This run uses the ASAP7 PDK with modified .lib files. The gates' delay, capacitance and power values were changed, so the results differ from those of the original ASAP7. The other PDK files (.lef, .gds, wire RC) are unchanged.

$ cat config.mk
export PLATFORM = asap7
export DESIGN_NAME = regfile_mp
export DESIGN_NICKNAME = d
export VERILOG_FILES = /design/src/rtl/regfile_pkg.sv /design/src/rtl/regfile_clear_fsm.sv /design/src/rtl/regfile_mp.sv
export SDC_FILE = /design/constraint.sdc
export NUM_CORES = 1
export LEC_CHECK = 0
export BUFFER_PORTS_ARGS = -buffer_cell BUFx2_ASAP7_75t_R
export CAP_MARGIN = 20
export CORE_ASPECT_RATIO = 1.1
export CORE_UTILIZATION = 63
export CORNER = TC
export CTS_CLUSTER_DIAMETER = 5
export DETAILED_ROUTE_END_ITERATION = 6
export GPL_TIMING_DRIVEN = 0
export PLACE_DENSITY = 0.82
export SKIP_CTS_REPAIR_TIMING = 1
export SLEW_MARGIN = 30
export SYNTH_ARGS = -nofsm -noshare
export SYNTH_HDL_FRONTEND = slang
export SYNTH_SLANG_ARGS = --single-unit
export TC_NLDM_LIB_FILES = /design/modified/asap7sc7p5t_AO_RVT_TT_nldm_211120.lib /design/modified/asap7sc7p5t_INVBUF_RVT_TT_nldm_220122.lib /design/modified/asap7sc7p5t_OA_RVT_TT_nldm_211120.lib /design/modified/asap7sc7p5t_SIMPLE_RVT_TT_nldm_211120.lib /design/modified/asap7sc7p5t_SEQ_RVT_TT_nldm_220123.lib
$ cat constraint.sdc
# times in ps, capacitances in fF
create_clock -name clk -period 323 [get_ports clk]
set_input_delay 16.15 -clock clk [delete_from_list [all_inputs] [get_ports clk]]
set_output_delay 16.15 -clock clk [all_outputs]
set_load 0.5 [all_outputs]
$ cat src/rtl/regfile_pkg.sv
// rtl/regfile_pkg.sv - shared types and helpers for the multi-read-port register file
//
// Purpose : state encoding for the clear engine, depth and byte-count helpers.
// Ports   : none (package).
// Options : REGFILE_BYPASS_EN (used by regfile_mp) enables same-cycle write forwarding.

package regfile_pkg;

  typedef enum logic {
    ST_CLEAR = 1'b0,
    ST_READY = 1'b1
  } state_t;

  localparam int BYTE_BITS = 8;

  function automatic int calc_depth(input int addr_width);
    return 1 << addr_width;
  endfunction

  function automatic int bytes_per_word(input int data_width);
    return data_width / BYTE_BITS;
  endfunction

endpackage

$ cat src/rtl/regfile_clear_fsm.sv
// rtl/regfile_clear_fsm.sv - sequential clear engine for the register file
//
// Purpose : walks clr_addr_o over every entry after reset or on clear_i and
//           raises clr_we_o while doing so; busy_o marks the CLEAR state.
// Ports   : clk, rst (async, active-high), clear_i (sampled only in READY),
//           busy_o, clr_we_o, clr_addr_o[ADDR_WIDTH-1:0].
// Options : none.

module regfile_clear_fsm
  import regfile_pkg::*;
#(
  parameter int ADDR_WIDTH = 5
) (
  input  logic                  clk,
  input  logic                  rst,
  input  logic                  clear_i,
  output logic                  busy_o,
  output logic                  clr_we_o,
  output logic [ADDR_WIDTH-1:0] clr_addr_o
);

  state_t                r_state;
  logic [ADDR_WIDTH-1:0] r_cnt;
  logic                  r_busy;

  always_ff @(posedge clk or posedge rst) begin
    if (rst) begin
      r_state <= ST_CLEAR;
      r_cnt   <= '0;
      r_busy  <= 1'b1;
    end else begin
      case (r_state)
        ST_CLEAR: begin
          // The last entry (all-ones address) is zeroed on this edge.
          if (r_cnt == '1) begin
            r_state <= ST_READY;
            r_cnt   <= '0;
            r_busy  <= 1'b0;
          end else begin
            r_cnt <= r_cnt + 1'b1;
          end
        end
        ST_READY: begin
          if (clear_i) begin
            r_state <= ST_CLEAR;
            r_cnt   <= '0;
            r_busy  <= 1'b1;
          end
        end
        default: begin
          r_state <= ST_CLEAR;
          r_cnt   <= '0;
          r_busy  <= 1'b1;
        end
      endcase
    end
  end

  assign busy_o     = r_busy;
  assign clr_we_o   = r_busy;
  assign clr_addr_o = r_cnt;

endmodule

$ cat src/rtl/regfile_mp.sv
// rtl/regfile_mp.sv - parametrised multi-read-port register file with clear engine
//
// Purpose : DEPTH x DATA_WIDTH array, one byte-enabled write port, NUM_READ
//           combinational read ports, optional hardwired zero register.
// Ports   : clk, rst (async, active-high), clear_i, busy_o,
//           wr_en_i, wr_addr_i, wr_be_i, wr_data_i,
//           rd_addr_i[NUM_READ*ADDR_WIDTH], rd_data_o[NUM_READ*DATA_WIDTH].
// Options : REGFILE_BYPASS_EN - forward the current write into matching reads.

module regfile_mp
  import regfile_pkg::*;
#(
  parameter int DATA_WIDTH = 32,
  parameter int ADDR_WIDTH = 5,
  parameter int NUM_READ   = 2,
  parameter int ZERO_REG   = 1
) (
  input  logic                           clk,
  input  logic                           rst,
  input  logic                           clear_i,
  output logic                           busy_o,
  input  logic                           wr_en_i,
  input  logic [ADDR_WIDTH-1:0]          wr_addr_i,
  input  logic [DATA_WIDTH/8-1:0]        wr_be_i,
  input  logic [DATA_WIDTH-1:0]          wr_data_i,
  input  logic [NUM_READ*ADDR_WIDTH-1:0] rd_addr_i,
  output logic [NUM_READ*DATA_WIDTH-1:0] rd_data_o
);

  localparam int DEPTH  = calc_depth(ADDR_WIDTH);
  localparam int NBYTES = bytes_per_word(DATA_WIDTH);

  logic [DATA_WIDTH-1:0] r_mem [DEPTH];

  logic                  w_busy;
  logic                  w_clr_we;
  logic [ADDR_WIDTH-1:0] w_clr_addr;
  logic                  w_wr_zero;
  logic                  w_wr_ok;

  regfile_clear_fsm #(
    .ADDR_WIDTH (ADDR_WIDTH)
  ) u_clear_fsm (
    .clk        (clk),
    .rst        (rst),
    .clear_i    (clear_i),
    .busy_o     (w_busy),
    .clr_we_o   (w_clr_we),
    .clr_addr_o (w_clr_addr)
  );

  assign busy_o    = w_busy;
  assign w_wr_zero = (ZERO_REG != 0) && (wr_addr_i == '0);
  // clear_i wins over a same-cycle write; writes while busy are dropped.
  assign w_wr_ok   = wr_en_i && !w_busy && !clear_i && !w_wr_zero;

  // Array has no reset of its own; the clear engine zeroes it after rst.
  always_ff @(posedge clk) begin
    if (w_clr_we) begin
      r_mem[w_clr_addr] <= '0;
    end else if (w_wr_ok) begin
      for (int b = 0; b < NBYTES; b++) begin
        if (wr_be_i[b]) begin
          r_mem[wr_addr_i][b*BYTE_BITS +: BYTE_BITS] <= wr_data_i[b*BYTE_BITS +: BYTE_BITS];
        end
      end
    end
  end

  for (genvar k = 0; k < NUM_READ; k++) begin : g_rd
    logic [ADDR_WIDTH-1:0] w_addr;
    logic [DATA_WIDTH-1:0] w_stored;
    logic [DATA_WIDTH-1:0] w_fwd;
    logic                  w_force_zero;

    assign w_addr   = rd_addr_i[k*ADDR_WIDTH +: ADDR_WIDTH];
    assign w_stored = r_mem[w_addr];

`ifdef REGFILE_BYPASS_EN
    // Byte-wise merge of the in-flight write over the stored word.
    always_comb begin
      w_fwd = w_stored;
      if (wr_en_i && (w_addr == wr_addr_i)) begin
        for (int b = 0; b < NBYTES; b++) begin
          if (wr_be_i[b]) begin
            w_fwd[b*BYTE_BITS +: BYTE_BITS] = wr_data_i[b*BYTE_BITS +: BYTE_BITS];
          end
        end
      end
    end
`else
    assign w_fwd = w_stored;
`endif

    // CLEAR forces zero on every port, which also disables forwarding there.
    assign w_force_zero = w_busy || ((ZERO_REG != 0) && (w_addr == '0));
    assign rd_data_o[k*DATA_WIDTH +: DATA_WIDTH] = w_force_zero ? '0 : w_fwd;
  end

endmodule

$ cat asap7_excerpts/config.mk
# Excerpt of asap7/config.mk
# The design's config.mk overrides what is set with ?=.
export DONT_USE_CELLS          = *x1p*_ASAP7* *xp*_ASAP7*
export DONT_USE_CELLS          += SDF* ICG*
export MIN_ROUTING_LAYER       ?= M2
export MIN_CLK_ROUTING_LAYER   ?= M4
export MAX_ROUTING_LAYER       ?= M7
$ cat asap7_excerpts/tech.lef
# Excerpt of asap7/lef/asap7_tech_1x_201209.lef
LAYER M2
  TYPE ROUTING ;
  DIRECTION HORIZONTAL ;
  WIDTH 0.018 ;
  PITCH 0.045 0.036 ;
END M2
LAYER M3
  TYPE ROUTING ;
  DIRECTION VERTICAL ;
  PITCH 0.036 ;
  WIDTH 0.018 ;
END M3
LAYER M4
  TYPE ROUTING ;
  DIRECTION HORIZONTAL ;
  PITCH 0.048 ;
  WIDTH 0.024 ;
END M4
LAYER M5
  TYPE ROUTING ;
  DIRECTION VERTICAL ;
  PITCH 0.048 ;
  WIDTH 0.024 ;
END M5
LAYER M6
  TYPE ROUTING ;
  DIRECTION HORIZONTAL ;
  PITCH 0.064 ;
  WIDTH 0.032 ;
END M6
LAYER M7
  TYPE ROUTING ;
  DIRECTION VERTICAL ;
  PITCH 0.064 ;
  WIDTH 0.032 ;
  TYPE ROUTING ;
  DIRECTION VERTICAL ;
END M7
# Excerpt of asap7/lef/asap7sc7p5t_28_R_1x_220121a.lef
SITE asap7sc7p5t
  CLASS CORE ;
  SIZE 0.054 BY 0.270 ;
END asap7sc7p5t
$ cat asap7_excerpts/setRC.tcl
# Excerpt of asap7/setRC.tcl
# kohm/um and fF/um, for estimates until the routed wires are extracted.
set_layer_rc -layer M2 -resistance 4.62311E-02 -capacitance 1.84542E-01
set_layer_rc -layer M3 -resistance 3.63251E-02 -capacitance 1.53955E-01
set_layer_rc -layer M4 -resistance 2.03083E-02 -capacitance 1.89434E-01
set_layer_rc -layer M5 -resistance 1.93005E-02 -capacitance 1.71593E-01
set_layer_rc -layer M6 -resistance 1.18619E-02 -capacitance 1.76146E-01
set_layer_rc -layer M7 -resistance 1.25311E-02 -capacitance 1.47030E-01
set_wire_rc -signal -resistance 3.23151E-02 -capacitance 1.73323E-01
set_wire_rc -clock -resistance 5.13971E-02 -capacitance 1.44549E-01
$ cat asap7_excerpts/modified/cells.lib
/* modified .lib: these are not the original PDK's values */
/* Excerpt of the modified library that the flow read. It holds, for a selection of cell families,
   the type with the most total area after synthesis of the first run. Some cells of the worst setup
   path after layout of the first run are included. Delay tables are given for some arcs of that
   path, cut to the rows and columns near its slews and loads. The other tables are samples, cut to
   their first index points. All files have the units and conditions of the first. Everything else
   is left out. */
/* /design/modified/asap7sc7p5t_AO_RVT_TT_nldm_211120.lib (modified) */
library (asap7sc7p5t_AO_RVT_TT_nldm_211120) {
  delay_model : table_lookup;
  capacitive_load_unit (1,ff);
  leakage_power_unit : "1pW";
  time_unit : "1ps";
  voltage_unit : "1V";
  nom_voltage : 0.7;
  lu_table_template (delay_template_7x7_x1) {
    variable_1 : input_net_transition;
    variable_2 : total_output_net_capacitance;
  }
  power_lut_template (power_template_7x7_x1) {
    variable_1 : input_transition_time;
    variable_2 : total_output_net_capacitance;
  }
  cell (AOI21x1_ASAP7_75t_R) {
    area : 0.11664;
    pin (Y) {
      direction : output;
      function : "(!A1 * !B) + (!A2 * !B)";
      timing () {
        related_pin : "A1";
        timing_sense : negative_unate;
        timing_type : combinational;
        cell_fall (delay_template_7x7_x1) {
          index_1 ("80, 160");
          index_2 ("11.52, 23.04");
          values ( \
            "58.3059, 87.7985", \
            "76.9979, 112.723" \
          );
        }
      }
    }
    pin (A1) {
      direction : input;
      capacitance : 1.55753;
    }
    pin (A2) {
      direction : input;
      capacitance : 1.3486;
    }
    pin (B) {
      direction : input;
      capacitance : 1.58812;
    }
  }
  cell (AOI22x1_ASAP7_75t_R) {
    area : 0.1458;
    leakage_power () {
      value : 310.362;
    }
    pin (Y) {
      direction : output;
      function : "(!A1 * !B1) + (!A1 * !B2) + (!A2 * !B1) + (!A2 * !B2)";
      internal_power () {
        related_pin : "B2";
        when : "(!A1 * !A2 * B1)";
        rise_power (power_template_7x7_x1) {
          index_1 ("5, 10");
          index_2 ("0.72, 1.44");
          values ( \
            "0.322189, 0.325229", \
            "0.31599, 0.319752" \
          );
        }
      }
    }
    pin (A1) {
      direction : input;
      capacitance : 1.49975;
    }
    pin (A2) {
      direction : input;
      capacitance : 1.68766;
    }
    pin (B1) {
      direction : input;
      capacitance : 1.36844;
    }
    pin (B2) {
      direction : input;
      capacitance : 1.56989;
    }
  }
}
/* /design/modified/asap7sc7p5t_INVBUF_RVT_TT_nldm_220122.lib (modified) */
library (asap7sc7p5t_INVBUF_RVT_TT_nldm_211120) {
  lu_table_template (delay_template_7x7_x1) {
    variable_1 : input_net_transition;
    variable_2 : total_output_net_capacitance;
  }
  cell (BUFx2_ASAP7_75t_R) {
    area : 0.0729;
    leakage_power () {
      value : 121.419;
    }
    pin (Y) {
      direction : output;
      function : "A";
      timing () {
        related_pin : "A";
        timing_sense : positive_unate;
        timing_type : combinational;
        cell_rise (delay_template_7x7_x1) {
          index_1 ("5, 10, 20");
          index_2 ("1.44, 2.88, 5.76");
          values ( \
            "11.9974, 14.3463, 18.579", \
            "13.2567, 15.5563, 19.8666", \
            "15.5454, 17.8605, 22.0746" \
          );
        }
      }
    }
    pin (A) {
      direction : input;
      capacitance : 0.705248;
    }
  }
  cell (INVx1_ASAP7_75t_R) {
    area : 0.04374;
    leakage_power () {
      value : 57.8094;
    }
    pin (Y) {
      direction : output;
      function : "!A";
      timing () {
        related_pin : "A";
        timing_sense : negative_unate;
        timing_type : combinational;
        cell_rise (delay_template_7x7_x1) {
          index_1 ("5, 10, 20");
          index_2 ("0.72, 1.44, 2.88");
          values ( \
            "4.48965, 6.39681, 10.1241", \
            "5.65458, 7.55034, 11.2534", \
            "7.53558, 9.92459, 13.757" \
          );
        }
      }
    }
    pin (A) {
      direction : input;
      capacitance : 0.669522;
    }
  }
}
/* /design/modified/asap7sc7p5t_OA_RVT_TT_nldm_211120.lib (modified) */
library (asap7sc7p5t_OA_RVT_TT_nldm_211120) {
  lu_table_template (delay_template_7x7_x1) {
    variable_1 : input_net_transition;
    variable_2 : total_output_net_capacitance;
  }
  power_lut_template (power_template_7x7_x1) {
    variable_1 : input_transition_time;
    variable_2 : total_output_net_capacitance;
  }
  cell (OA211x2_ASAP7_75t_R) {
    area : 0.11664;
    leakage_power () {
      value : 194.889;
    }
    pin (Y) {
      direction : output;
      function : "(A1 * B * C) + (A2 * B * C)";
      timing () {
        related_pin : "A1";
        timing_sense : positive_unate;
        timing_type : combinational;
        cell_rise (delay_template_7x7_x1) {
          index_1 ("5, 10");
          index_2 ("1.44, 2.88, 5.76");
          values ( \
            "20.5789, 23.8539, 29.3219", \
            "21.6811, 24.9602, 30.4217" \
          );
        }
      }
      internal_power () {
        related_pin : "C";
        when : "(!A1 * A2 * B)";
        rise_power (power_template_7x7_x1) {
          index_1 ("5, 10, 20");
          index_2 ("1.44, 2.88, 5.76");
          values ( \
            "0.16603, 0.171484, 0.178452", \
            "0.164291, 0.169868, 0.177314", \
            "0.163053, 0.168202, 0.1752" \
          );
        }
      }
    }
    pin (A1) {
      direction : input;
      capacitance : 0.575949;
    }
    pin (A2) {
      direction : input;
      capacitance : 0.609951;
    }
    pin (B) {
      direction : input;
      capacitance : 0.464698;
    }
    pin (C) {
      direction : input;
      capacitance : 0.477256;
    }
  }
}
/* /design/modified/asap7sc7p5t_SIMPLE_RVT_TT_nldm_211120.lib (modified) */
library (asap7sc7p5t_SIMPLE_RVT_TT_nldm_211120) {
  lu_table_template (delay_template_7x7_x1) {
    variable_1 : input_net_transition;
    variable_2 : total_output_net_capacitance;
  }
  cell (AND2x2_ASAP7_75t_R) {
    area : 0.08748;
    leakage_power () {
      value : 229.173;
    }
    pin (Y) {
      direction : output;
      function : "(A * B)";
    }
    pin (A) {
      direction : input;
      capacitance : 0.608991;
    }
    pin (B) {
      direction : input;
      capacitance : 0.663166;
    }
  }
  cell (AND4x1_ASAP7_75t_R) {
    area : 0.10206;
    pin (Y) {
      direction : output;
      function : "(A * B * C * D)";
      timing () {
        related_pin : "A";
        timing_sense : positive_unate;
        timing_type : combinational;
        cell_fall (delay_template_7x7_x1) {
          index_1 ("20, 40");
          index_2 ("2.88, 5.76, 11.52");
          values ( \
            "15.2841, 20.645, 31.3002", \
            "18.112, 23.5159, 34.1569" \
          );
        }
      }
    }
    pin (A) {
      direction : input;
      capacitance : 0.749221;
    }
    pin (B) {
      direction : input;
      capacitance : 0.696176;
    }
    pin (C) {
      direction : input;
      capacitance : 0.692123;
    }
    pin (D) {
      direction : input;
      capacitance : 0.715402;
    }
  }
  cell (NAND2x1_ASAP7_75t_R) {
    area : 0.08748;
    leakage_power () {
      value : 104.921;
    }
    pin (Y) {
      direction : output;
      function : "(!A) + (!B)";
      timing () {
        related_pin : "A";
        timing_sense : negative_unate;
        timing_type : combinational;
        cell_rise (delay_template_7x7_x1) {
          index_1 ("40, 80, 160, 320");
          index_2 ("11.52, 23.04");
          values ( \
            "55.0262, 92.9143", \
            "67.7503, 105.161", \
            "91.9831, 130.486", \
            "127.191, 177.935" \
          );
        }
      }
    }
    pin (A) {
      direction : input;
      capacitance : 1.27734;
    }
    pin (B) {
      direction : input;
      capacitance : 1.27753;
    }
  }
  cell (NAND3x1_ASAP7_75t_R) {
    area : 0.16038;
    pin (Y) {
      direction : output;
      function : "(!A) + (!B) + (!C)";
      timing () {
        related_pin : "C";
        timing_sense : negative_unate;
        timing_type : combinational;
        cell_rise (delay_template_7x7_x1) {
          index_1 ("10, 20, 40");
          index_2 ("11.52, 23.04");
          values ( \
            "49.4193, 87.2795", \
            "52.433, 90.2725", \
            "58.6914, 96.3671" \
          );
        }
      }
    }
    pin (A) {
      direction : input;
      capacitance : 1.66872;
    }
    pin (B) {
      direction : input;
      capacitance : 1.62583;
    }
    pin (C) {
      direction : input;
      capacitance : 1.55832;
    }
  }
  cell (NOR2x1_ASAP7_75t_R) {
    area : 0.08748;
    leakage_power () {
      value : 101.758;
    }
    pin (Y) {
      direction : output;
      function : "(!A * !B)";
      timing () {
        related_pin : "A";
        timing_sense : negative_unate;
        timing_type : combinational;
        cell_rise (delay_template_7x7_x1) {
          index_1 ("5, 10");
          index_2 ("0.72, 1.44, 2.88");
          values ( \
            "8.07165, 10.5117, 15.3186", \
            "9.37932, 11.8386, 16.6705" \
          );
        }
      }
    }
    pin (A) {
      direction : input;
      capacitance : 1.05143;
    }
    pin (B) {
      direction : input;
      capacitance : 1.06804;
    }
  }
  cell (OR3x1_ASAP7_75t_R) {
    area : 0.08748;
    leakage_power () {
      value : 144.228;
    }
    pin (Y) {
      direction : output;
      function : "(A) + (B) + (C)";
      timing () {
        related_pin : "A";
        timing_sense : positive_unate;
        timing_type : combinational;
        cell_rise (delay_template_7x7_x1) {
          index_1 ("5, 10, 20");
          index_2 ("0.72, 1.44, 2.88");
          values ( \
            "6.7854, 8.34615, 11.3122", \
            "7.64, 9.1978, 12.1685", \
            "9.10625, 10.6678, 13.6418" \
          );
        }
      }
    }
    pin (A) {
      direction : input;
      capacitance : 0.567849;
    }
    pin (B) {
      direction : input;
      capacitance : 0.53094;
    }
    pin (C) {
      direction : input;
      capacitance : 0.531214;
    }
  }
  cell (TIEHIx1_ASAP7_75t_R) {
    area : 0.04374;
    leakage_power () {
      value : 1.06974;
    }
    pin (H) {
      direction : output;
      function : "1";
    }
  }
  cell (XNOR2x2_ASAP7_75t_R) {
    area : 0.16038;
    leakage_power () {
      value : 432.863;
    }
    pin (Y) {
      direction : output;
      function : "(A * B) + (!A * !B)";
      timing () {
        related_pin : "A";
        timing_sense : positive_unate;
        timing_type : combinational;
        when : "B";
        cell_rise (delay_template_7x7_x1) {
          index_1 ("5, 10");
          index_2 ("1.44, 2.88, 5.76");
          values ( \
            "17.205, 20.1086, 25.0949", \
            "18.1121, 21.0153, 26.0027" \
          );
        }
      }
    }
    pin (A) {
      direction : input;
      capacitance : 1.06992;
    }
    pin (B) {
      direction : input;
      capacitance : 1.03438;
    }
  }
}
/* /design/modified/asap7sc7p5t_SEQ_RVT_TT_nldm_220123.lib (modified) */
library (asap7sc7p5t_SEQ_RVT_TT_nldm_220123) {
  lu_table_template (delay_template_7x7) {
    variable_1 : input_net_transition;
    variable_2 : total_output_net_capacitance;
  }
  power_lut_template (passive_power_template_7x1) {
    variable_1 : input_transition_time;
  }
  cell (DFFASRHQNx1_ASAP7_75t_R) {
    area : 0.37908;
    pin (QN) {
      direction : output;
      function : "IQN";
      timing () {
        related_pin : "CLK";
        timing_sense : non_unate;
        timing_type : rising_edge;
        cell_fall (delay_template_7x7) {
          index_1 ("5, 10");
          index_2 ("1.44, 2.88");
          values ( \
            "32.5545, 37.641", \
            "33.5204, 38.6094" \
          );
        }
      }
    }
    pin (CLK) {
      direction : input;
      capacitance : 0.453641;
    }
    pin (D) {
      direction : input;
      capacitance : 0.550445;
    }
    pin (RESETN) {
      direction : input;
      capacitance : 0.724994;
    }
    pin (SETN) {
      direction : input;
      capacitance : 1.05786;
    }
    ff (IQN,IQNN) {
      clear : "!SETN";
      clocked_on : "CLK";
      next_state : "!D";
      preset : "!RESETN";
    }
  }
  cell (DFFHQNx1_ASAP7_75t_R) {
    area : 0.2916;
    leakage_power () {
      value : 202.169;
    }
    pin (QN) {
      direction : output;
      function : "IQN";
    }
    pin (CLK) {
      direction : input;
      capacitance : 0.465241;
      internal_power () {
        when : "(!D * !QN)";
        fall_power (passive_power_template_7x1) {
          index_1 ("5, 10");
          values ( \
            "0.424639, 0.4221" \
          );
        }
      }
    }
    pin (D) {
      direction : input;
      capacitance : 0.547646;
    }
    ff (IQN,IQNN) {
      clocked_on : "CLK";
      next_state : "!D";
    }
  }
}
The following results are with the modified .lib, not the original.
== Use of the excerpt's cells after synthesis of the first run ==
{| class="wikitable"
|+ Instances and area
! library cell !! count !! area of all instances (um^2)
|-
| DFFHQNx1 || 1024 || 298.598
|-
| AOI22x1 || 695 || 101.331
|-
| OA211x2 || 845 || 98.561
|-
| NAND2x1 || 963 || 84.243
|-
| OR3x1 || 519 || 45.402
|-
| BUFx2 || 622 || 45.344
|-
| INVx1 || 533 || 23.313
|-
| AND2x2 || 241 || 21.083
|-
| NOR2x1 || 122 || 10.673
|-
| AOI21x1 || 29 || 3.383
|-
| DFFASRHQNx1 || 7 || 2.654
|-
| AND4x1 || 9 || 0.919
|-
| NAND3x1 || 5 || 0.802
|-
| XNOR2x2 || 2 || 0.321
|-
| TIEHIx1 || 1 || 0.044
|-
| types not in the excerpt (19) || 1205 || 123.857
|-
| all cells || 6822 || 860.526
|}

== Slew, load and delay along the final worst setup path of the first run ==
Extracted parasitics: loads include the wires, and delays are computed at the effective capacitance, not at the whole load.

* Path type: reg-to-reg
* Clock arrival at the launching flip-flop: 98.7 ps

{| class="wikitable"
|+ Arc by arc
! library cell !! pins !! transitions !! wire delay to the input (ps) !! slew at the input (ps) !! output load (fF) !! cell delay (ps)
|-
| DFFASRHQNx1 || CLK -> QN || rise -> fall || 0.0 || 8.0 || 2.64 || 37.3
|-
| AND4x1 || A -> Y || fall -> fall || 0.2 || 20.7 || 7.53 || 23.2
|-
| NAND3x1 || C -> Y || fall -> rise || 1.5 || 33.3 || 12.17 || 57.3
|-
| AOI21x1 || A1 -> Y || rise -> fall || 3.1 || 104.4 || 18.90 || 79.8
|-
| NAND2x1 || A -> Y || fall -> rise || 11.5 || 134.6 || 14.73 || 93.3
|-
| AOI22x1 || B1 -> Y || rise -> fall || 4.7 || 132.3 || 0.68 || 21.8
|}

* Arrival time: 432.4 ps
* Required time: 404.8 ps
* Setup slack: -27.6 ps

The following results are with the modified .lib, not the original.
==> impl_metrics.env, run 1 <==
export IMPL_status="complete, but fails checks"
export IMPL_violations_in_the_final_reports="negative setup slack"
export IMPL_route_detailed_wl_per_inst_um=5.590
export IMPL_synth_top_cells_by_area="DFFHQNx1, AOI22x1, OA211x2"
export IMPL_power_switching_fraction_pct=49.56
export IMPL_netlist_instances=6822
export IMPL_die_width_um=37.24
export IMPL_drt_antenna_violating_nets=0
export IMPL_power_w=0.02311
export IMPL_power_density_nw_per_um2=24080
export IMPL_grt_pass1_vias=67070
export IMPL_cts_sinks=1031
export IMPL_post_layout_inst_area_sq_um=959.9
export IMPL_endpoint_kind="flop"
export IMPL_synth_most_common_cell="DFFHQNx1"
export IMPL_final_layout_size_suffix_gt1_share_pct=37.40
export IMPL_critical_path_slowest_cell="NAND2x1"
export IMPL_async_set_or_reset_flop_fraction_in_the_synthesized_netlist_pct=0.6790
export IMPL_drt_total_wl_um=43350
export IMPL_power_share_combinational_pct=42.6
export IMPL_rsz_0062_raised_after_global_routing="true"
export IMPL_final_setup_viol_count=214
export IMPL_seq_power_share_pct=34.0
export IMPL_crit_arrival_ps=432
export IMPL_period_minus_slack_ps=350.6
export IMPL_dr_first_iter_drc_count=3763
export IMPL_numCtsBuffers=134
export IMPL_final_setup_skew_ps=15.55
export IMPL_min_path_type="input port to flop"
export IMPL_ys_seq_area_share_pct=35.01
export IMPL_worst_path_max_fanout=9
export IMPL_final_hold_violation_count=0
export IMPL_p_switching_w=0.01146
export IMPL_mappedNetlistArea_sq_um=860.5
export IMPL_cellLeakagePower_nw=953.8
export IMPL_floorplan_initialDensity_pct=63.30
export IMPL_power_frac_clock_pct=23.4
export IMPL_instances_no_fill=7754
export IMPL_worst_slew_pin_transition_ps=216.3
export IMPL_placed_instance_area_sq_um=879.9
export IMPL_max_stage_delay_ps=93
export IMPL_crit_type="flop to flop"
export IMPL_antenna_cells=0
export IMPL_slew_viol_final=0
export IMPL_fin_util_pct=70.61
export IMPL_max_clock_path_buffers=3
export IMPL_vias_per_cell=11.11
export IMPL_die_y_um=40.76
export IMPL_synth_cell_types=34
export IMPL_slew_limit_headroom_pct=32.41
export IMPL_cp_start_kind="flop"
export IMPL_max_cap_violations=0
export IMPL_postSynthRegisterBits=1031
export IMPL_ir_drop_mv=13.43
export IMPL_remaining_drc_errors=0
export IMPL_yosys_area_top_type_share_pct=34.70
export IMPL_grt_overflow=0
export IMPL_min_period_over_period_pct=108.5
export IMPL_detailroute_via_count=86170
export IMPL_dr_pass1_iters=6
export IMPL_layout_net_count=7342
export IMPL_tritoncts="built"
export IMPL_pin_count_of_the_biggest_net_entering_global_routing=22
export IMPL_synth_warning_count=1
export IMPL_clock_latency_ps=99
export IMPL_gr_usage_all_layers_pct=32.07
export IMPL_layout_area_overhead_vs_synth_pct=11.55
export IMPL_dp_hpwl_um=32950
export IMPL_synth_ff_type="DFFHQNx1"
export IMPL_path_cells="AND4x1 > NAND3x1 > AOI21x1 > NAND2x1 > AOI22x1"
export IMPL_fp_coreArea_sq_um=1359
export IMPL_clkTransAtPathRegs_ps=10
export IMPL_die_area_sq_um=1518
export IMPL_gpl_final_weighted_congestion=0.9035
export IMPL_io_pins=120
export IMPL_synth_common_cells="DFFHQNx1, NAND2x1, OA211x2"
export IMPL_placement_io_buffers=112
export IMPL_rows=143
export IMPL_yosys_area_top_type="DFFHQNx1"
export IMPL_maxClockFrequency_mhz=2852
export IMPL_cp_required_ps=405
export IMPL_cts_h_tree_depth=4
export IMPL_cts_root_buf="BUFx8"
export IMPL_place_inst=7302
export IMPL_setup_slack_ps=-27.59
export IMPL_fillCellCount=6636
export IMPL_global_route_wire_length_before_repair_um=53840
export IMPL_avgSynthCellArea_sq_um=0.1261
export IMPL_cellInternalPower_w=0.01166
## placed cells by master (no fill, tap or decap), drive strengths merged, types with 123 or more instances in the layout
cell and instances:
AOI22 695, INV 585, OR3 519, NAND2 1000, AO21 264, AND3 123
BUF 1130, OA211 845, DFFHQN 1024, OAI21 180, OA21 356, AND2 241
## flip-flops by register name, indices dropped and copies added (netlist names)
register and flops:
u_clear_fsm.busy_o 1, r_mem 1024, u_clear_fsm.clr_addr_o 5, u_clear_fsm.r_state 1
## critical path, delay by kind of cell (launching register included)
kind,cells,cell delay [ps]
and+or+nand+nor,3,174
AOI/OAI and AO/OA,2,102
DFF,1,37
## layout make-up
cell class | instances | area [sq um] | area share (%)
timing repair buffer | 323 | 24.83 | 2.587
sequential | 1031 | 301.3 | 31.38
buffer | 636 | 46.93 | 4.889
tap | 358 | 10.44 | 1.088
clock buffer | 171 | 48.38 | 5.040
tie | 7 | 0.3062 | 0.03190
multi-input combinational | 4621 | 491.9 | 51.25
clock inverter | 74 | 12.51 | 1.303
inverter | 533 | 23.33 | 2.430
## cells by family (layout without fill, tap and decap cells)
group | Yosys count | in the layout | share of synthesized area (%)
other | 1 | 7 | 0.005083
AOI/OAI and AO/OA | 2418 | 2418 | 33.75
and+or+nand+nor | 2200 | 2200 | 23.05
xor gates and xnor gates | 3 | 3 | 0.05591
buffers and inverters | 1169 | 1737 | 8.128
DFF | 1031 | 1031 | 35.01
## metrics by stage
stage	setup TNS, ps	setup WS [ps]	hold WS [ps]
2_1_floorplan	0	53.56	15.22
3_3_place_gp	-5062	-31.97	29.35
3_5_place_dp	-1973	-31.54	29.57
4_1_cts	-8865	-46.30	-76.04
5_1_grt	-812.1	-19.12	0.01146
6_report	-1872	-27.59	3.572
## metal layers
metal  up-vias  wire length, um  global-route usage [%]
M1       25410                -                       -
M2       42170             8499                   53.29
M4        4403             9863                   23.75
M5         914             6059                   25.79
M7           -              177                  0.5380
M6         107             1351                   3.459
M3       13170            17400                   55.95
## final timing paths
kind	cells after the start	startpoint	end	slack, ps
hold / removal	6	wr_data_i[29]	r_mem[16][29]	4
setup reg to reg	5	u_clear_fsm.busy_o	r_mem[5][25]	-28
hold reg to reg	1	r_mem[0][17]	r_mem[0][17]	33
min in group asynchronous	9	rst	u_clear_fsm.r_state	7
setup / recovery	5	u_clear_fsm.busy_o	r_mem[5][25]	-28
max in group asynchronous	9	rst	u_clear_fsm.busy_o	287
## power groups by stage
stage          Combinational, W  Clock (W)  Sequential, W
2_1_floorplan           0.00705          0        0.00736
3_3_place_gp            0.00894          0        0.00781
3_5_place_dp            0.00905          0        0.00784
4_1_cts                 0.00910    0.00531        0.00780
5_1_grt                 0.00973    0.00545        0.00789
6_report                0.00984    0.00542        0.00786
Note: power is estimated with default switching activity, not from simulation.
==> inputs of run 2 (changes only) <==
CELL_PAD_IN_SITES_DETAIL_PLACEMENT = 0   (was unset)
CELL_PAD_IN_SITES_GLOBAL_PLACEMENT = 1   (was unset)
CORE_ASPECT_RATIO = 1.75   (was 1.1)
CORE_UTILIZATION = 51   (was 63)
PLACE_DENSITY = unset   (was 0.82)
PLACE_DENSITY_LB_ADDON = 0.1   (was unset)
The following results are with the modified .lib, not the original.
==> impl_metrics.env, run 2 (synthesized netlist as in run 1, its figures left out) <==
export IMPL_min_period_over_period_pct=104.5
export IMPL_slew_viol_final=0
export IMPL_die_y_um=56.34
export IMPL_crit_arrival_ps=321
export IMPL_cts_sinks=1031
export IMPL_clkTransAtPathRegs_ps=11
export IMPL_ir_drop_mv=10.21
export IMPL_dp_hpwl_um=37840
export IMPL_cts_h_tree_depth=3
export IMPL_crit_type="input port to output pin"
export IMPL_drt_total_wl_um=47870
export IMPL_final_layout_size_suffix_gt1_share_pct=36.67
export IMPL_grt_pass1_vias=63530
export IMPL_gpl_final_weighted_congestion=0.8521
export IMPL_layout_net_count=7252
export IMPL_period_minus_slack_ps=337.4
export IMPL_cellLeakagePower_nw=958.1
export IMPL_power_density_nw_per_um2=24260
export IMPL_min_path_type="input port to flop"
export IMPL_drt_antenna_violating_nets=0
export IMPL_largest_register_ffs=1024
export IMPL_grt_overflow=0
export IMPL_dr_first_iter_drc_count=2677
export IMPL_power_w=0.02350
export IMPL_final_hold_violation_count=3
export IMPL_max_clock_path_buffers=3
export IMPL_slew_limit_headroom_pct=34.77
export IMPL_fp_coreArea_sq_um=1674
export IMPL_most_frequent_cells_in_the_layout="DFFHQNx1, NAND2x1, OA211x2"
export IMPL_route_detailed_wl_per_inst_um=6.144
export IMPL_cp_start_kind="input port"
export IMPL_floorplan_initialDensity_pct=51.41
export IMPL_remaining_drc_errors=0
export IMPL_placed_instance_area_sq_um=884.2
export IMPL_post_layout_inst_area_sq_um=968.5
export IMPL_dr_pass1_iters=6
export IMPL_rsz_0062_raised_after_global_routing="true"
export IMPL_holdWs_ps=-2.641
export IMPL_die_width_um=33.05
export IMPL_die_area_sq_um=1862
export IMPL_status="complete, but fails checks"
export IMPL_cts_root_buf="BUFx16f"
export IMPL_placement_io_buffers=112
export IMPL_antenna_cells=0
export IMPL_tritoncts="built"
export IMPL_largest_register="r_mem"
export IMPL_rows=200
export IMPL_gr_usage_all_layers_pct=29.44
export IMPL_clock_latency_ps=87
export IMPL_final_setup_skew_ps=17.31
export IMPL_maxClockFrequency_mhz=2964
export IMPL_final_setup_viol_count=159
export IMPL_global_route_wire_length_before_repair_um=58900
export IMPL_pin_count_of_the_biggest_net_entering_global_routing=24
export IMPL_cp_required_ps=307
export IMPL_endpoint_kind="output pin"
export IMPL_layout_commonest_cell="DFFHQNx1"
export IMPL_vias_per_cell=10.82
export IMPL_worst_slew_pin_transition_ps=208.7
export IMPL_numCtsBuffers=108
export IMPL_io_pins=120
export IMPL_worst_path_max_fanout=10
export IMPL_max_cap_violations=0
export IMPL_setup_slack_ps=-14.44
export IMPL_detailroute_via_count=84320
export IMPL_fillCellCount=9088
export IMPL_violations_in_the_final_reports="negative hold slack, negative setup slack"
export IMPL_layout_area_overhead_vs_synth_pct=12.55
run 2: path summary, 6_finish.rpt:
path                                          from                   endpoint  slack, ps  depth (start not counted)
worst min register to register        r_mem[0][20]               r_mem[0][20]         32                          1
max in group asynchronous                      rst         u_clear_fsm.busy_o        287                          8
worst max register to register  u_clear_fsm.busy_o               r_mem[5][21]        -11                          6
worst max-delay path                  rd_addr_i[6]              rd_data_o[39]        -14                          8
min in group asynchronous                      rst  u_clear_fsm.clr_addr_o[2]          6                          8
worst min-delay path                 wr_data_i[11]               r_mem[3][11]         -3                          7
run 2: stage by stage:
step | instances | TNS [ps] | worst slack (ps) | hold slack, ps | util, %
final | 7791 | -721.8 | -14.44 | -2.641 | 57.87
after global routing | 7791 | -13.35 | -2.684 | 0.4243 | 57.87
after CTS | 7649 | -13892 | -40.80 | -73.38 | 56.97
after detailed placement | 7446 | -4988 | -24.70 | 30.41 | 52.82
after global placement | 7441 | -10564 | -45.84 | 30.41 | 52.79
after floorplan | 6828 | 0 | 53.56 | 15.22 | -
run 2: layout make-up:
| class | instances | area (sq um) | area share [%] |
|---|---|---|---|
| Inverter | 533 | 23.34 | 2.410 |
| Clock inverter | 85 | 20.16 | 2.082 |
| Multi-Input combinational cell | 4621 | 492.6 | 50.86 |
| Timing Repair Buffer | 260 | 19.80 | 2.044 |
| Sequential cell | 1031 | 301.3 | 31.10 |
| Clock buffer | 118 | 49.25 | 5.085 |
| Buffer | 635 | 47.18 | 4.871 |
| Tie cell | 7 | 0.3062 | 0.03161 |
| Tap cell | 501 | 14.61 | 1.508 |
run 2: critical path, cell delays in order:
cell      delay (ps)
BUFx2             26
BUFx3             37
BUFx3             36
BUFx2             39
AOI211x1          51
OA33x2            38
AO32x1            35
BUFx2             16
run 2: layer usage:
layer / vias up / global-route usage, % / wire length [um]
M7: - / 1.090 / 325
M6: 43 / 0.02336 / 220
M5: 257 / 25.38 / 6953
M4: 2652 / 17.27 / 8433
M3: 11050 / 53.55 / 20200
M2: 45100 / 50.34 / 11740
M1: 25210 / - / -
run 2: where the power goes:
group | leakage [nW] | internal (W) | switching, W | total [W]
clock | 90.2 | 0.00347 | 0.00235 | 0.00582
sequential | 206 | 0.00533 | 0.00241 | 0.00774
combinational | 661 | 0.00319 | 0.00675 | 0.00994
==> inputs of run 3 (changes only) <==
REMOVE_ABC_BUFFERS = 1   (was unset)
SLEW_MARGIN = 20   (was 30)
The following results are with the modified .lib, not the original.
==> impl_metrics.env, run 3 (synthesized netlist as in run 1, its figures left out) <==
export IMPL_io_pins=120
export IMPL_die_area_sq_um=1862
export IMPL_rsz_0062_raised_after_global_routing="true"
export IMPL_drt_antenna_violating_nets=0
export IMPL_seq_power_share_pct=32.7
export IMPL_max_clock_path_buffers=3
export IMPL_die_y_um=56.34
export IMPL_min_period_over_period_pct=109.4
export IMPL_cell_class_contributing_the_biggest_share_of_worst_path_delay="buffers and inverters"
export IMPL_rows=200
export IMPL_route_detailed_wl_per_inst_um=4.497
export IMPL_worst_slew_pin_transition_ps=244.6
export IMPL_place_inst=7045
export IMPL_clkTransAtPathRegs_ps=9
export IMPL_dp_hpwl_um=21100
export IMPL_fp_coreArea_sq_um=1674
export IMPL_remaining_drc_errors=0
export IMPL_cts_sinks=1031
export IMPL_largest_register_ffs=1024
export IMPL_placement_io_buffers=119
export IMPL_path_cells="BUFx24 > BUFx24 > AND2x2 > AO21x1 > AOI22x1 > OA211x2 > OR5x1 > AND3x1 > BUFx2"
export IMPL_max_cap_violations=0
export IMPL_instances_no_fill=7653
export IMPL_tritoncts="built"
export IMPL_cp_buffers_inverters=3
export IMPL_most_frequent_cells_in_the_layout="DFFHQNx1, NAND2x1, OA211x2"
export IMPL_final_layout_size_suffix_gt1_share_pct=36.59
export IMPL_layout_commonest_cell="DFFHQNx1"
export IMPL_period_minus_slack_ps=353.4
export IMPL_power_density_nw_per_um2=22650
export IMPL_global_route_wire_length_before_repair_um=42130
export IMPL_gr_usage_all_layers_pct=19.40
export IMPL_numCtsBuffers=118
export IMPL_gpl_final_weighted_congestion=0.6083
export IMPL_cts_root_buf="BUFx16f"
export IMPL_dr_first_iter_drc_count=1979
export IMPL_power_share_combinational_pct=41.4
export IMPL_cp_start_kind="input port"
export IMPL_status="complete, but fails checks"
export IMPL_max_stage_delay_ps=42
export IMPL_clock_latency_ps=87
export IMPL_layout_area_overhead_vs_synth_pct=18.18
export IMPL_placed_instance_area_sq_um=890.4
export IMPL_ir_drop_mv=9.439
export IMPL_post_layout_inst_area_sq_um=1017
export IMPL_final_hold_violation_count=0
export IMPL_endpoint_kind="output pin"
export IMPL_power_frac_clock_pct=25.9
export IMPL_maxClockFrequency_mhz=2830
export IMPL_pin_count_of_the_biggest_net_entering_global_routing=98
export IMPL_min_path_type="input port to flop"
export IMPL_antenna_cells=0
export IMPL_final_setup_viol_count=178
export IMPL_crit_type="input port to output pin"
export IMPL_holdWs_ps=3.133
export IMPL_floorplan_initialDensity_pct=51.41
export IMPL_critical_path_slowest_cell="BUFx24"
export IMPL_violations_in_the_final_reports="negative setup slack"
export IMPL_slew_limit_headroom_pct=23.57
export IMPL_grt_pass1_vias=59480
export IMPL_grt_overflow=0
export IMPL_cellLeakagePower_nw=1074
export IMPL_dr_pass1_iters=6
export IMPL_crit_arrival_ps=337
export IMPL_die_width_um=33.05
export IMPL_final_setup_skew_ps=19.58
export IMPL_vias_per_cell=9.932
export IMPL_slew_viol_final=0
export IMPL_cp_required_ps=307
export IMPL_power_switching_fraction_pct=44.53
export IMPL_detailroute_via_count=76010
export IMPL_cellInternalPower_w=0.01278
export IMPL_worst_path_max_fanout=86
export IMPL_layout_net_count=7102
export IMPL_cts_h_tree_depth=3
export IMPL_setup_slack_ps=-30.42
export IMPL_largest_register="r_mem"
export IMPL_p_switching_w=0.01026
export IMPL_drt_total_wl_um=34420
export IMPL_critical_path_top_cell_by_count="BUFx24"
run 3: cell count changes in the layout (fill, tap and decap cells not counted), moves of 31 or more:
cell	delta
BUFx6f	+122
BUFx12f	+31
NAND2x1	-39
BUFx16f	+69
BUFx3	+50
BUFx2	-546
NAND2x2	+39
BUFx24	+50
run 3: metrics by stage:
stage          TNS, ps  util (%)  total power, W  setup slack (ps)
5_1_grt         -455.2     60.76         0.02346            -20.48
3_3_place_gp   -722854     50.03         0.01604             -2989
4_1_cts        -118852     57.21         0.02222            -191.5
2_1_floorplan  -307296         -         0.01388            -379.7
6_report         -1442     60.76         0.02304            -30.42
3_5_place_dp   -109135     53.20         0.01630            -195.8
run 3: power groups by stage:
stage / combinational (W) / sequential (W) / clock (W)
after global placement: 0.00843 / 0.00760 / 0
after CTS: 0.00877 / 0.00752 / 0.00593
after detailed placement: 0.00873 / 0.00757 / 0
after global routing: 0.00974 / 0.00764 / 0.00607
final: 0.00954 / 0.00754 / 0.00596
after floorplan: 0.00649 / 0.00739 / 0
run 3: per-layer routing:
metal,wire (um),track usage (%)
M5,1790,5.680
M6,32,0
M4,4438,4.871
M2,9845,38.84
M3,18280,44.12
M7,34,0.1926
run 3: worst register-to-register path, stage by stage (launching register included):
cell	delay, ps
DFFASRHQNx1	46
AND5x2	39
BUFx12f	22
OR3x1	37
AOI21x1	63
NAND2x1	95
AOI22x1	27
run 3: area by class of cell:
type	instances	area, sq um
clock buffer	134	54.33
clock inverter	91	12.77
fill	8635	656.8
inverter	533	25.40
multi-input combinational	4628	498.1
sequential	1031	301.3
tap	501	14.61
tie	7	0.3062
timing repair buffer	724	109.7
timing repair inverter	4	0.4666
run 3: worst paths after layout:
kind	slack, ps	depth (start not counted)	to	start
max in group asynchronous	285	8	u_clear_fsm.busy_o	rst
min in group asynchronous	12	8	u_clear_fsm.r_state	rst
min	3	6	r_mem[3][8]	wr_data_i[8]
min reg2reg	32	1	r_mem[27][2]	r_mem[27][2]
max reg2reg	-28	6	r_mem[17][2]	u_clear_fsm.busy_o
max	-30	9	rd_data_o[11]	rd_addr_i[0]
